===== config.mk =====
export PLATFORM = ihp-sg13g2
export DESIGN_NAME = tick_timer
export DESIGN_NICKNAME = d
export VERILOG_FILES = /design/src/rtl/tick_timer.sv
export SDC_FILE = /design/constraint.sdc
export NUM_CORES = 1
export LEC_CHECK = 0
export BUFFER_PORTS_ARGS = -buffer_cell sg13g2_buf_2
export CAP_MARGIN = 10
export CORE_ASPECT_RATIO = 0.8
export CORE_UTILIZATION = 45
export DETAILED_ROUTE_END_ITERATION = 8
export PLACE_DENSITY = 0.69
export RECOVER_POWER = 50
export SETUP_SLACK_MARGIN = 0.4
export SLEW_MARGIN = 10
export SYNTH_ARGS = -nofsm -noshare
export SYNTH_HDL_FRONTEND = slang
export SYNTH_SLANG_ARGS = --single-unit

===== constraint.sdc =====
create_clock -name clk -period 3.2 [get_ports clk]
set_input_delay 0.64 -clock clk [delete_from_list [all_inputs] [get_ports clk]]
set_output_delay 0.64 -clock clk [all_outputs]
set_load 0.01 [all_outputs]

===== src/rtl/tick_timer.sv =====
// tick_timer: programmable down-count timer advanced by a prescaler tick.
// Supports one-shot and periodic (auto-reload) operation. Command priority
// per cycle is stop > start > tick. expire and start_err are registered
// single-cycle pulses.
module tick_timer #(
    parameter int unsigned W = 16
) (
    input  logic         clk,
    input  logic         rst_n,
    input  logic         tick,
    input  logic         start,
    input  logic         stop,
    input  logic         periodic,
    input  logic [W-1:0] load_val,
    output logic [W-1:0] cnt,
    output logic         busy,
    output logic         expire,
    output logic         start_err
);

    typedef enum logic {
        IDLE = 1'b0,
        RUN  = 1'b1
    } state_t;

    state_t       state;
    state_t       state_nx;
    logic [W-1:0] cnt_nx;
    logic [W-1:0] reload;
    logic [W-1:0] reload_nx;
    logic         mode;
    logic         mode_nx;
    logic         expire_nx;
    logic         start_err_nx;
    logic         load_ok;
    logic         last_tick;

    // Decode of the start operand and of the tick that completes an interval
    always_comb begin
        load_ok   = (load_val != '0);
        last_tick = (state == RUN) && tick && (cnt == W'(1));
    end

    // State, count, reload value, mode and the registered pulses
    always_ff @(posedge clk or negedge rst_n) begin
        if (!rst_n) begin
            state     <= IDLE;
            cnt       <= '0;
            reload    <= '0;
            mode      <= 1'b0;
            expire    <= 1'b0;
            start_err <= 1'b0;
        end else begin
            state     <= state_nx;
            cnt       <= cnt_nx;
            reload    <= reload_nx;
            mode      <= mode_nx;
            expire    <= expire_nx;
            start_err <= start_err_nx;
        end
    end

    // Next-state and datapath: stop beats start beats tick. A rejected start
    // (load_val==0) leaves the timer untouched, so a tick in that same cycle
    // is still counted by a running timer.
    always_comb begin
        state_nx     = state;
        cnt_nx       = cnt;
        reload_nx    = reload;
        mode_nx      = mode;
        expire_nx    = 1'b0;
        start_err_nx = 1'b0;
        if (stop) begin
            state_nx = IDLE;
        end else if (start && load_ok) begin
            cnt_nx    = load_val;
            reload_nx = load_val;
            mode_nx   = periodic;
            state_nx  = RUN;
        end else begin
            if (start) begin
                start_err_nx = 1'b1;
            end
            if (last_tick) begin
                expire_nx = 1'b1;
                if (mode) begin
                    cnt_nx = reload;
                end else begin
                    cnt_nx   = '0;
                    state_nx = IDLE;
                end
            end else if ((state == RUN) && tick && (cnt != '0)) begin
                cnt_nx = cnt - W'(1);
            end
        end
    end

    // Outputs derived from state
    always_comb begin
        busy = (state == RUN);
    end

endmodule


==> metrics.cfg, run 1 <==
[outcome]
outcome = complete, no violations

[floorplan]
dieArea_sq_mm = 0.0155
start_util_pct = 47.7
num_rows = 20
io_pins = 41
coreArea_sq_mm = 0.00751
die_w_microns = 135
nWellTaps = 0
die_h_microns = 115

[timing]
grt_setup_unrepaired = false
final_max_slew_viol_count = 0
clock.fmax_mhz = 475
period_share_pct = 65.8
finalClockSkew_ns = 0.00701
finalSetupTns_ns = 0
worst_pin_slew_ns = 0.321
setup_viol = 0
slew_headroom_pct = 87.2
fin_hold_ws_ns = 0.291
worst_slack_ns = 1.09
hold_viol = 0
period_minus_slack_ns = 2.11
fanout_violations = 0

[route]
drtAntennaViolNets = 0
vias = 1781
vias_per_cell = 6.65
top_layer = Metal5
wl_metal3_mm = 3.93
routedWlPerCell_microns = 28.4
wl_metal2_mm = 3.40
wl_metal4_microns = 256
drt_pass1_iterations = 4
wirelength_mm = 7.62
initialDrtViolationCount = 99
drc = 0

[clocking]
htreeDepth = 3
cts_made_buffers = 9
clk_pin_slew_ns = 0.04
clockBufferDepth = 2
root_buffer = buf_4
postCtsSetupBuffers = 0
clock_latency_ns = 0.23
cts_sinks = 36
ctsHoldBuffers = 0
cts_tree = built
cts_resized = 0

[placement]
place_area_sq_mm = 0.00394
portBuffers = 40
place_ws_ns = 0.873
dp_hpwl_mm = 5.98
place_congestion = 0.514

[synthesis]
yosys_warnings = 1
synth.avg_cell_area_sq_um = 17.1
syn_nets = 231
yosys_register_bits = 36
yosysUniqueCellTypes = 29
netlist_area_sq_mm = 0.00358
syn_inst = 209
ys_seq_area_share_pct = 49.2

[grt]
track_usage_pct = 7.28
grt_pass1_vias = 1880
grt_max_degree = 9
grt_overflow = 0
grt_pass1_wl_mm = 12.0
antenna_found_initial = 0

[critical_path]
critical_path_arrival_ns = 2.22
worstPathCellList = buf_2, nor4_1, nand4_1, nand2_1, buf_1, buf_1, mux2_1
worst-r2r-setup-slack_ns = 1.26
crit_path_max_incr_delay_ns = 0.34
start_kind = input pin
critPathMaxFanout = 8
cp_data_required_time_ns = 3.31
cp_common_cell = buf_1
critical-path-slowest-cell = nand4_1
crit_buf_inv = 3
endpoint_kind = flip-flop
critPathKind = in -> reg
path_delay_family = simple AND/OR/NAND/NOR gates

[pwr]
p_per_area_mw_per_mm2 = 266
finalPower_w = 0.00109
peakVddDrop_mv = 3.07
p_leak_nw = 232

[final_layout]
drive_gt1_share_pct = 17.9
area_delta_synth_final_pct = 13.8
diodes = 0
layout_commonest_cell = dfrbpq_1
mostFrequentLayoutCells = dfrbpq_1 (36), o21ai_1 (31), buf_2 (30)
nets = 288
fin_area_sq_mm = 0.00408

[worst_hold_path]
hold_class = reg -> reg

[run]
maxCapViolCount = 0

[kinds of logic (layout without fill, tap and decap cells)]
family	count (synthesis)	count (layout)	share of synthesized area [%]
AND/OR/NAND/NOR	74	74	20.4
buffers and inverters	22	81	5.17
AO/OA/AOI/OAI	60	60	16.6
flip-flops	36	36	49.2
multiplexers	17	17	8.61
[metrics by stage]
stage,utilization [%],cells
after floorplan,-,209
after global placement,52.5,255
after detailed placement,52.5,255
after CTS,54.5,268
after global routing,54.3,268
final,54.3,268
[cell type report]
cell class,instances,area [sq um]
flip-flops and latches,36,1760
clock inverters,4,21.8
fillers,437,3440
multi-input cells,151,1630
inverters,12,65.3
repair buffers,56,461
clock buffers,9,131
[sequential cells by signal, summed over array words and instances (netlist names)]
register	cells
busy	1
expire	1
start_err	1
reload	16
cnt	16
mode	1
[synth_stat cells]
library cell / count / area, sq um
nor4_2: 2 / 43.5
nor3_2: 1 / 16.3
a21o_1: 1 / 12.7
nand2b_1: 2 / 18.1
nor2_1: 7 / 50.8
o21ai_1: 31 / 281
and2_1: 9 / 81.6
dfrbpq_1: 36 / 1760
nor3_1: 6 / 54.4
or4_1: 2 / 29.0
mux2_1: 17 / 308
inv_1: 12 / 65.3
buf_2: 5 / 45.4
and3_1: 1 / 12.7
nand3_1: 6 / 54.4
nor4_1: 9 / 98.0
or2_2: 3 / 32.7
nand2_1: 11 / 79.8
a22oi_1: 11 / 119
nand4_1: 7 / 76.2
or3_2: 1 / 14.5
a21oi_1: 12 / 109
buf_4: 3 / 43.5
a221oi_1: 5 / 72.6
buf_8: 1 / 23.6
nand2_2: 2 / 21.8
or2_1: 3 / 27.2
buf_1: 1 / 7.26
nor2b_1: 2 / 18.1
[metal layers]
layer / global-route usage (%) / vias to the layer above
Metal2: 16.2 / 801
Metal5: 0.0944 / -
Metal1: - / 917
Metal4: 0.188 / 4
Metal3: 13.0 / 59
[path summary, 6_finish.rpt]
check | end | cells after the start | start
worst max-delay path | reload[8] | 7 | load_val[4]
max in group asynchronous | start_err | 3 | rst_n
worst min register to register | reload[0] | 2 | reload[0]
worst max register to register | cnt[4] | 6 | cnt[1]
min in group asynchronous | cnt[6] | 1 | rst_n
worst min-delay path | reload[0] | 2 | reload[0]
[report_power, final]
| group | internal (W) | switching (W) |
|---|---|---|
| logic | 0.0000652 | 0.0000761 |
| registers | 0.000682 | 0.0000496 |
| clock network | 0.000107 | 0.000106 |
| total | 0.000854 | 0.000232 |
[worst register-to-register path, stage by stage (launching register included)]
cell      delay [ns]
dfrbpq_1        0.25
nor3_2          0.27
nand3_1         0.34
o21ai_1         0.37
nand2_2         0.22
buf_1           0.19
a221oi_1        0.16
(Power assumes the default switching activity.)
==> run 2, diff against run 1 <==
--- a/config.mk
+++ b/config.mk
@@ -5,12 +5,13 @@
 export SDC_FILE = /design/constraint.sdc
 export NUM_CORES = 1
 export LEC_CHECK = 0
+export ABC_AREA = 1
 export BUFFER_PORTS_ARGS = -buffer_cell sg13g2_buf_2
 export CAP_MARGIN = 10
 export CORE_ASPECT_RATIO = 0.8
 export CORE_UTILIZATION = 45
 export DETAILED_ROUTE_END_ITERATION = 8
-export PLACE_DENSITY = 0.69
+export PLACE_DENSITY = 0.68
 export RECOVER_POWER = 50
 export SETUP_SLACK_MARGIN = 0.4
 export SLEW_MARGIN = 10
==> constraint.sdc (replaced) <==
create_clock -name clk -period 2.15 [get_ports clk]
set_input_delay 0.43 -clock clk [delete_from_list [all_inputs] [get_ports clk]]
set_output_delay 0.43 -clock clk [all_outputs]
set_load 0.01 [all_outputs]
==> metrics.cfg, run 2 <==
[final_layout]
mostFrequentLayoutCells = nand2_1 (94), nor2_1 (40), dfrbpq_1 (36)  ; was dfrbpq_1 (36), o21ai_1 (31), buf_2 (30)
drive_gt1_share_pct = 21.5  ; was 17.9%
area_delta_synth_final_pct = 13.3  ; was 13.8%
fin_area_sq_mm = 0.00443  ; was 0.00408 sq mm
reg_top3 = cnt: 16 flops, reload: 16 flops  ; unchanged
diodes = 0  ; unchanged
nets = 355  ; was 288
layout_commonest_cell = nand2_1  ; was dfrbpq_1
nFillCells = 493  ; was 437

[synthesis]
muxShareOfSynthArea_pct = 6.50  ; was 8.61%
synthSimpleGateAreaFrac_pct = 38.1  ; was 20.4%
synth_comb_area_leader = simple AND/OR/NAND/NOR gates  ; unchanged
netlist_area_sq_mm = 0.00391  ; was 0.00358 sq mm
synth-compound-area-share_pct = 6.03  ; was 16.6%
syn_inst = 273  ; was 209
yosys_warnings = 1  ; unchanged
yosysTopAreaCell = dfrbpq_1  ; unchanged
ys_seq_area_share_pct = 45.1  ; was 49.2%
ys_top_cells_by_area = dfrbpq_1 (45%), nand2_1 (17%), nor2_1 (7.4%)  ; was dfrbpq_1 (49%), mux2_1 (8.6%), o21ai_1 (7.9%)
yosysUniqueCellTypes = 24  ; was 29
synth.top_cell.area_share_pct = 45.1  ; was 49.2%
yosys_register_bits = 36  ; unchanged
synth.avg_cell_area_sq_um = 14.3  ; was 17.1 sq um
syn_nets = 295  ; was 231
synthTopCellsByCount = nand2_1 (94), nor2_1 (40), dfrbpq_1 (36), mux2_1 (14), nor2_2 (13)  ; was dfrbpq_1 (36), o21ai_1 (31), mux2_1 (17), a21oi_1 (12), inv_1 (12)
synth_most_common_cell = nand2_1  ; was dfrbpq_1
synthFlopType = dfrbpq_1  ; unchanged
synthXorXnorAreaFrac_pct = 0.371  ; was 0%

[clocking]
root_buffer = buf_4  ; unchanged
cts_made_buffers = 9  ; unchanged
clock_latency_ns = 0.23  ; about the same
ctsHoldBuffers = 0  ; unchanged
cts_tree = built  ; unchanged
htreeDepth = 3  ; unchanged
clk_pin_slew_ns = 0.04  ; about the same
clockBufferDepth = 2  ; unchanged
postCtsSetupBuffers = 0  ; unchanged
cts_sinks = 36  ; unchanged
cts_resized = 0  ; unchanged

[timing]
finalClockSkew_ns = 0.0108  ; was 0.00701 ns
finalSetupTns_ns = 0  ; unchanged
setup_viol = 0  ; unchanged
fanout_violations = 0  ; unchanged
hold_viol = 0  ; unchanged
worst_slack_ns = 0.659  ; was 1.09 ns
period_minus_slack_ns = 1.49
slew_headroom_pct = 89.6  ; was 87.2%
final_max_slew_viol_count = 0  ; unchanged
worst_pin_slew_ns = 0.260  ; was 0.321 ns
period_share_pct = 69.4
fin_hold_ws_ns = 0.308  ; was 0.291 ns
grt_setup_unrepaired = false  ; unchanged
clock.fmax_mhz = 671

[floorplan]
nWellTaps = 0  ; unchanged
num_rows = 21  ; was 20
die_h_microns = 118  ; was 115 microns
start_util_pct = 47.5  ; was 47.7%
dieArea_sq_mm = 0.0165  ; was 0.0155 sq mm
die_w_microns = 139  ; was 135 microns
io_pins = 41  ; unchanged
coreArea_sq_mm = 0.00823  ; was 0.00751 sq mm

[route]
drtAntennaViolNets = 0  ; unchanged
initialDrtViolationCount = 91  ; was 99
vias_per_cell = 5.73  ; was 6.65
drc = 0  ; unchanged
wirelength_mm = 7.90  ; was 7.62 mm
routedWlPerCell_microns = 23.6  ; was 28.4 microns
drt_pass1_iterations = 4  ; unchanged
vias = 1918  ; was 1781

[run]
maxCapViolCount = 0  ; unchanged

[grt]
grt_max_degree = 9  ; unchanged
grt_pass1_wl_mm = 12.6  ; was 12.0 mm
track_usage_pct = 6.92  ; was 7.28%
grt_overflow = 0  ; unchanged
antenna_found_initial = 0  ; unchanged
grt_pass1_vias = 2055  ; was 1880

[pwr]
peakVddDrop_mv = 4.89  ; was 3.07 mV
finalPower_w = 0.00170  ; was 0.00109 W
p_per_area_mw_per_mm2 = 384  ; was 266 mW/mm^2
p_leak_nw = 255  ; was 232 nW

[critical_path]
critPathKind = reg -> reg  ; was in -> reg
cp_data_required_time_ns = 2.26  ; was 3.31 ns
start_kind = flip-flop  ; was input pin
critPathMaxFanout = 8  ; unchanged
critical_path_arrival_ns = 1.60  ; was 2.22 ns
endpoint_kind = flip-flop  ; unchanged

[placement]
portBuffers = 40  ; unchanged
place_congestion = 0.497  ; was 0.514
dp_hpwl_mm = 6.27  ; was 5.98 mm
place_area_sq_mm = 0.00429  ; was 0.00394 sq mm
place_ws_ns = 0.449  ; was 0.873 ns

[worst_hold_path]
hold_class = reg -> reg  ; unchanged

[outcome]
outcome = complete, no violations  ; unchanged

-- run 2: changes by cell type after synthesis, moves of 9 or more --
cell | previous run | this run
a22oi_1 | 11 | 1
nand2_1 | 11 | 94
nor2_1 | 7 | 40
nor2_2 | 0 | 13
nor4_1 | 9 | 0
o21ai_1 | 31 | 3
-- run 2: power by group --
group | internal [W] | switching [W]
registers | 0.00103 | 0.0000677
clock network | 0.000159 | 0.000168
logic | 0.000125 | 0.000154
-- run 2: cell type report --
cell class	instances	area, sq um	share of cell area [%]
Clock buffer	9	131	2.95
Clock inverter	4	21.8	0.492
Inverter	10	54.4	1.23
Multi-Input combinational cell	220	1990	45.0
Sequential cell	36	1760	39.8
Timing Repair Buffer	56	463	10.5
-- run 2: logic make-up (layout without fill, tap and decap cells) --
kind of cell	after synthesis	in the layout
and+or+nand+nor	184	184
DFF	36	36
AOI/OAI and AO/OA	21	21
muxes	14	14
buffers and inverters	17	79
xor gates and xnor gates	1	1
-- run 2: per-stage QoR --
step | cells | utilization [%]
finish | 335 | 53.8
global route | 335 | 53.8
CTS | 335 | 54.0
detailed placement | 322 | 52.2
global placement | 322 | 52.2
floorplan | 273 | -
-- run 2: worst max-delay path, cell delays in order, from the launching register on --
cell and delay, ns:
dfrbpq_1 0.23, nor2_2 0.11, nand2_1 0.09, nor2_2 0.08, nand3_1 0.17, nor2_2 0.27
buf_2 0.20, nand2_2 0.06, a21oi_2 0.07, nand2_1 0.05, nand2_1 0.04
-- run 2: layer usage --
metal | up-vias | global-route usage (%) | wire length [microns]
Metal1 | 1023 | - | -
Metal4 | 0 | 0 | 109
Metal3 | 20 | 12.1 | 3910
Metal5 | - | 0 | 0
Metal2 | 875 | 16.0 | 3880
-- run 2: worst paths after layout --
check | from | endpoint | slack (ns) | cells after the start
setup / recovery | cnt[1] | cnt[7] | 0.66 | 10
hold / removal | cnt[15] | cnt[15] | 0.31 | 2
setup reg to reg | cnt[1] | cnt[7] | 0.66 | 10
hold reg to reg | cnt[15] | cnt[15] | 0.31 | 2
max in group asynchronous | rst_n | cnt[5] | 1.17 | 3
min in group asynchronous | rst_n | reload[1] | 0.54 | 1
==> run 3, diff against run 2 <==
==> constraint.sdc (replaced) <==
create_clock -name clk -period 1.45 [get_ports clk]
set_input_delay 0.29 -clock clk [delete_from_list [all_inputs] [get_ports clk]]
set_output_delay 0.29 -clock clk [all_outputs]
set_load 0.01 [all_outputs]
==> metrics.cfg, run 3 (synthesis gave the netlist of run 2 again) <==
[outcome]
outcome = complete, no violations  ; unchanged

[placement]
place_congestion = 0.492  ; was 0.497
place_ws_ns = 0.100  ; was 0.449 ns
dp_hpwl_mm = 6.53  ; was 6.27 mm
portBuffers = 40  ; unchanged

[floorplan]
start_util_pct = 47.5  ; unchanged
dieArea_sq_mm = 0.0165  ; unchanged
coreArea_sq_mm = 0.00823  ; unchanged
io_pins = 41  ; unchanged
nWellTaps = 0  ; unchanged
die_h_microns = 118  ; unchanged
num_rows = 21  ; unchanged
die_w_microns = 139  ; unchanged

[final_layout]
reg_top3 = cnt: 16 flops, reload: 16 flops  ; unchanged
area_delta_synth_final_pct = 39.9  ; was 13.3%
nFillCells = 431  ; was 493
layout_commonest_cell = nand2_1  ; unchanged
drive_gt1_share_pct = 41.3  ; was 21.5%
diodes = 0  ; unchanged
nets = 407  ; was 355
mostFrequentLayoutCells = nand2_1 (57), buf_1 (56), nand2_2 (47)  ; was nand2_1 (94), nor2_1 (40), dfrbpq_1 (36)

[critical_path]
endpoint_kind = flip-flop  ; unchanged
start_kind = flip-flop  ; unchanged
critPathKind = reg -> reg  ; unchanged
reg2reg_to = cnt[3]  ; was cnt[7]
timing.rr.start = cnt[2]  ; was cnt[1]
cp_data_required_time_ns = 1.56  ; was 2.26 ns
critical_path_arrival_ns = 1.36  ; was 1.60 ns
crit_end = cnt[3]  ; was cnt[7]
reg2reg_depth = 11  ; was 10
setup.worst_path.start = cnt[2]  ; was cnt[1]
critPathMaxFanout = 4  ; was 8
worst-r2r-setup-slack_ns = 0.20  ; was 0.66 ns

[worst_hold_path]
hold_class = in -> reg  ; was reg -> reg
hold_path_depth = 2  ; unchanged

[timing]
finalSetupTns_ns = 0  ; unchanged
finalClockSkew_ns = 0.0121  ; was 0.0108 ns
clock.fmax_mhz = 801  ; was 671 MHz
worst_pin_slew_ns = 0.257  ; was 0.260 ns
setup_viol = 0  ; unchanged
period_share_pct = 86.1  ; was 69.4%
slew_headroom_pct = 89.7  ; was 89.6%
period_minus_slack_ns = 1.25  ; was 1.49 ns
grt_setup_unrepaired = true  ; was false
final_max_slew_viol_count = 0  ; unchanged
hold_viol = 0  ; unchanged
worst_slack_ns = 0.202  ; was 0.659 ns
fanout_violations = 0  ; unchanged

[clocking]
cts_tree = built  ; unchanged
clock_latency_ns = 0.24  ; was 0.23 ns
ctsHoldBuffers = 0  ; unchanged
htreeDepth = 3  ; unchanged
cts_sinks = 36  ; unchanged
clk_pin_slew_ns = 0.04  ; about the same
root_buffer = buf_4  ; unchanged
cts_made_buffers = 9  ; unchanged
clockBufferDepth = 2  ; unchanged

[grt]
antenna_found_initial = 0  ; unchanged
grt_max_degree = 9  ; unchanged
track_usage_pct = 7.62  ; was 6.92%
grt_overflow = 0  ; unchanged
grt_pass1_wl_mm = 13.7  ; was 12.6 mm
grt_pass1_vias = 2077  ; was 2055

[route]
wl_metal4_microns = 449  ; was 109 microns
drtAntennaViolNets = 0  ; unchanged
drt_pass1_iterations = 4  ; unchanged
vias = 2199  ; was 1918
routedWlPerCell_microns = 23.7  ; was 23.6 microns
wl_metal2_mm = 4.48  ; was 3.88 mm
wirelength_mm = 9.19  ; was 7.90 mm
drc = 0  ; unchanged
wl_metal3_mm = 4.20  ; was 3.91 mm
initialDrtViolationCount = 148  ; was 91
vias_per_cell = 5.68  ; was 5.73

[pwr]
finalPower_w = 0.00272  ; was 0.00170 W
p_leak_nw = 211  ; was 255 nW
p_per_area_mw_per_mm2 = 497  ; was 384 mW/mm^2
peakVddDrop_mv = 5.89  ; was 4.89 mV

[run]
maxCapViolCount = 0  ; unchanged

[run 3: cell types whose count changed in the layout (fill, tap and decap cells not counted), sizes merged]
cell,before,now
buf,65,117
[run 3: power breakdown]
part / switching (W) / internal [W] / total, W
sequential: 0.0000825 / 0.00153 / 0.00161
clock: 0.000238 / 0.000235 / 0.000473
combinational: 0.000315 / 0.000314 / 0.000629
total: 0.000635 / 0.00208 / 0.00272
[run 3: area by class of cell]
cell class	count	area (sq um)	area share, %
Clock inverter	4	21.8	0.398
Sequential cell	36	1780	32.5
Multi-Input combinational cell	220	2220	40.6
Timing Repair Buffer	108	1260	23.1
Inverter	10	56.2	1.03
Clock buffer	9	131	2.39
[run 3: through the flow]
| stage | hold slack (ns) | std cells | area (sq um) | utilization (%) |
|---|---|---|---|---|
| global route | 0.212 | 387 | 5470 | 66.4 |
| CTS | 0.224 | 369 | 5000 | 60.7 |
| floorplan | 0.269 | 273 | 4020 | - |
| finish | 0.234 | 387 | 5470 | 66.4 |
| global placement | 0.282 | 328 | 4460 | 54.1 |
| detailed placement | 0.288 | 328 | 4460 | 54.1 |
[run 3: worst min-delay path by stage]
stage               startpoint    endpoint  slack, ns
finish                    stop      expire       0.23
global route              stop      expire       0.21
CTS                       stop      expire       0.22
detailed placement  reload[13]  reload[13]       0.29
global placement    reload[13]  reload[13]       0.28
floorplan           reload[13]  reload[13]       0.27
[run 3: timing repair]
action,in CTS,in global routing
setup buffers,28,18
gates cloned,0,0
gates resized for setup,45,45
endpoints found under the setup margin,16,21
pin swaps,27,27
[run 3: layer usage]
layer	track usage (%)	share of wire, %	vias up
Metal5	0	0.63	-
Metal1	-	-	1133
Metal3	12.9	46	84
Metal2	18.2	49	978
Metal4	0.0860	4.9	4
[run 3: critical path: stages (launching register included)]
cell and delay [ns]:
dfrbpq_2 0.19, nor2_2 0.11, nand2b_2 0.07, nor2_2 0.10, nand4_1 0.13, buf_2 0.12
nand2_2 0.05, a21oi_2 0.12, buf_2 0.12, nand2_2 0.04, nand2_2 0.04, nand2_1 0.03
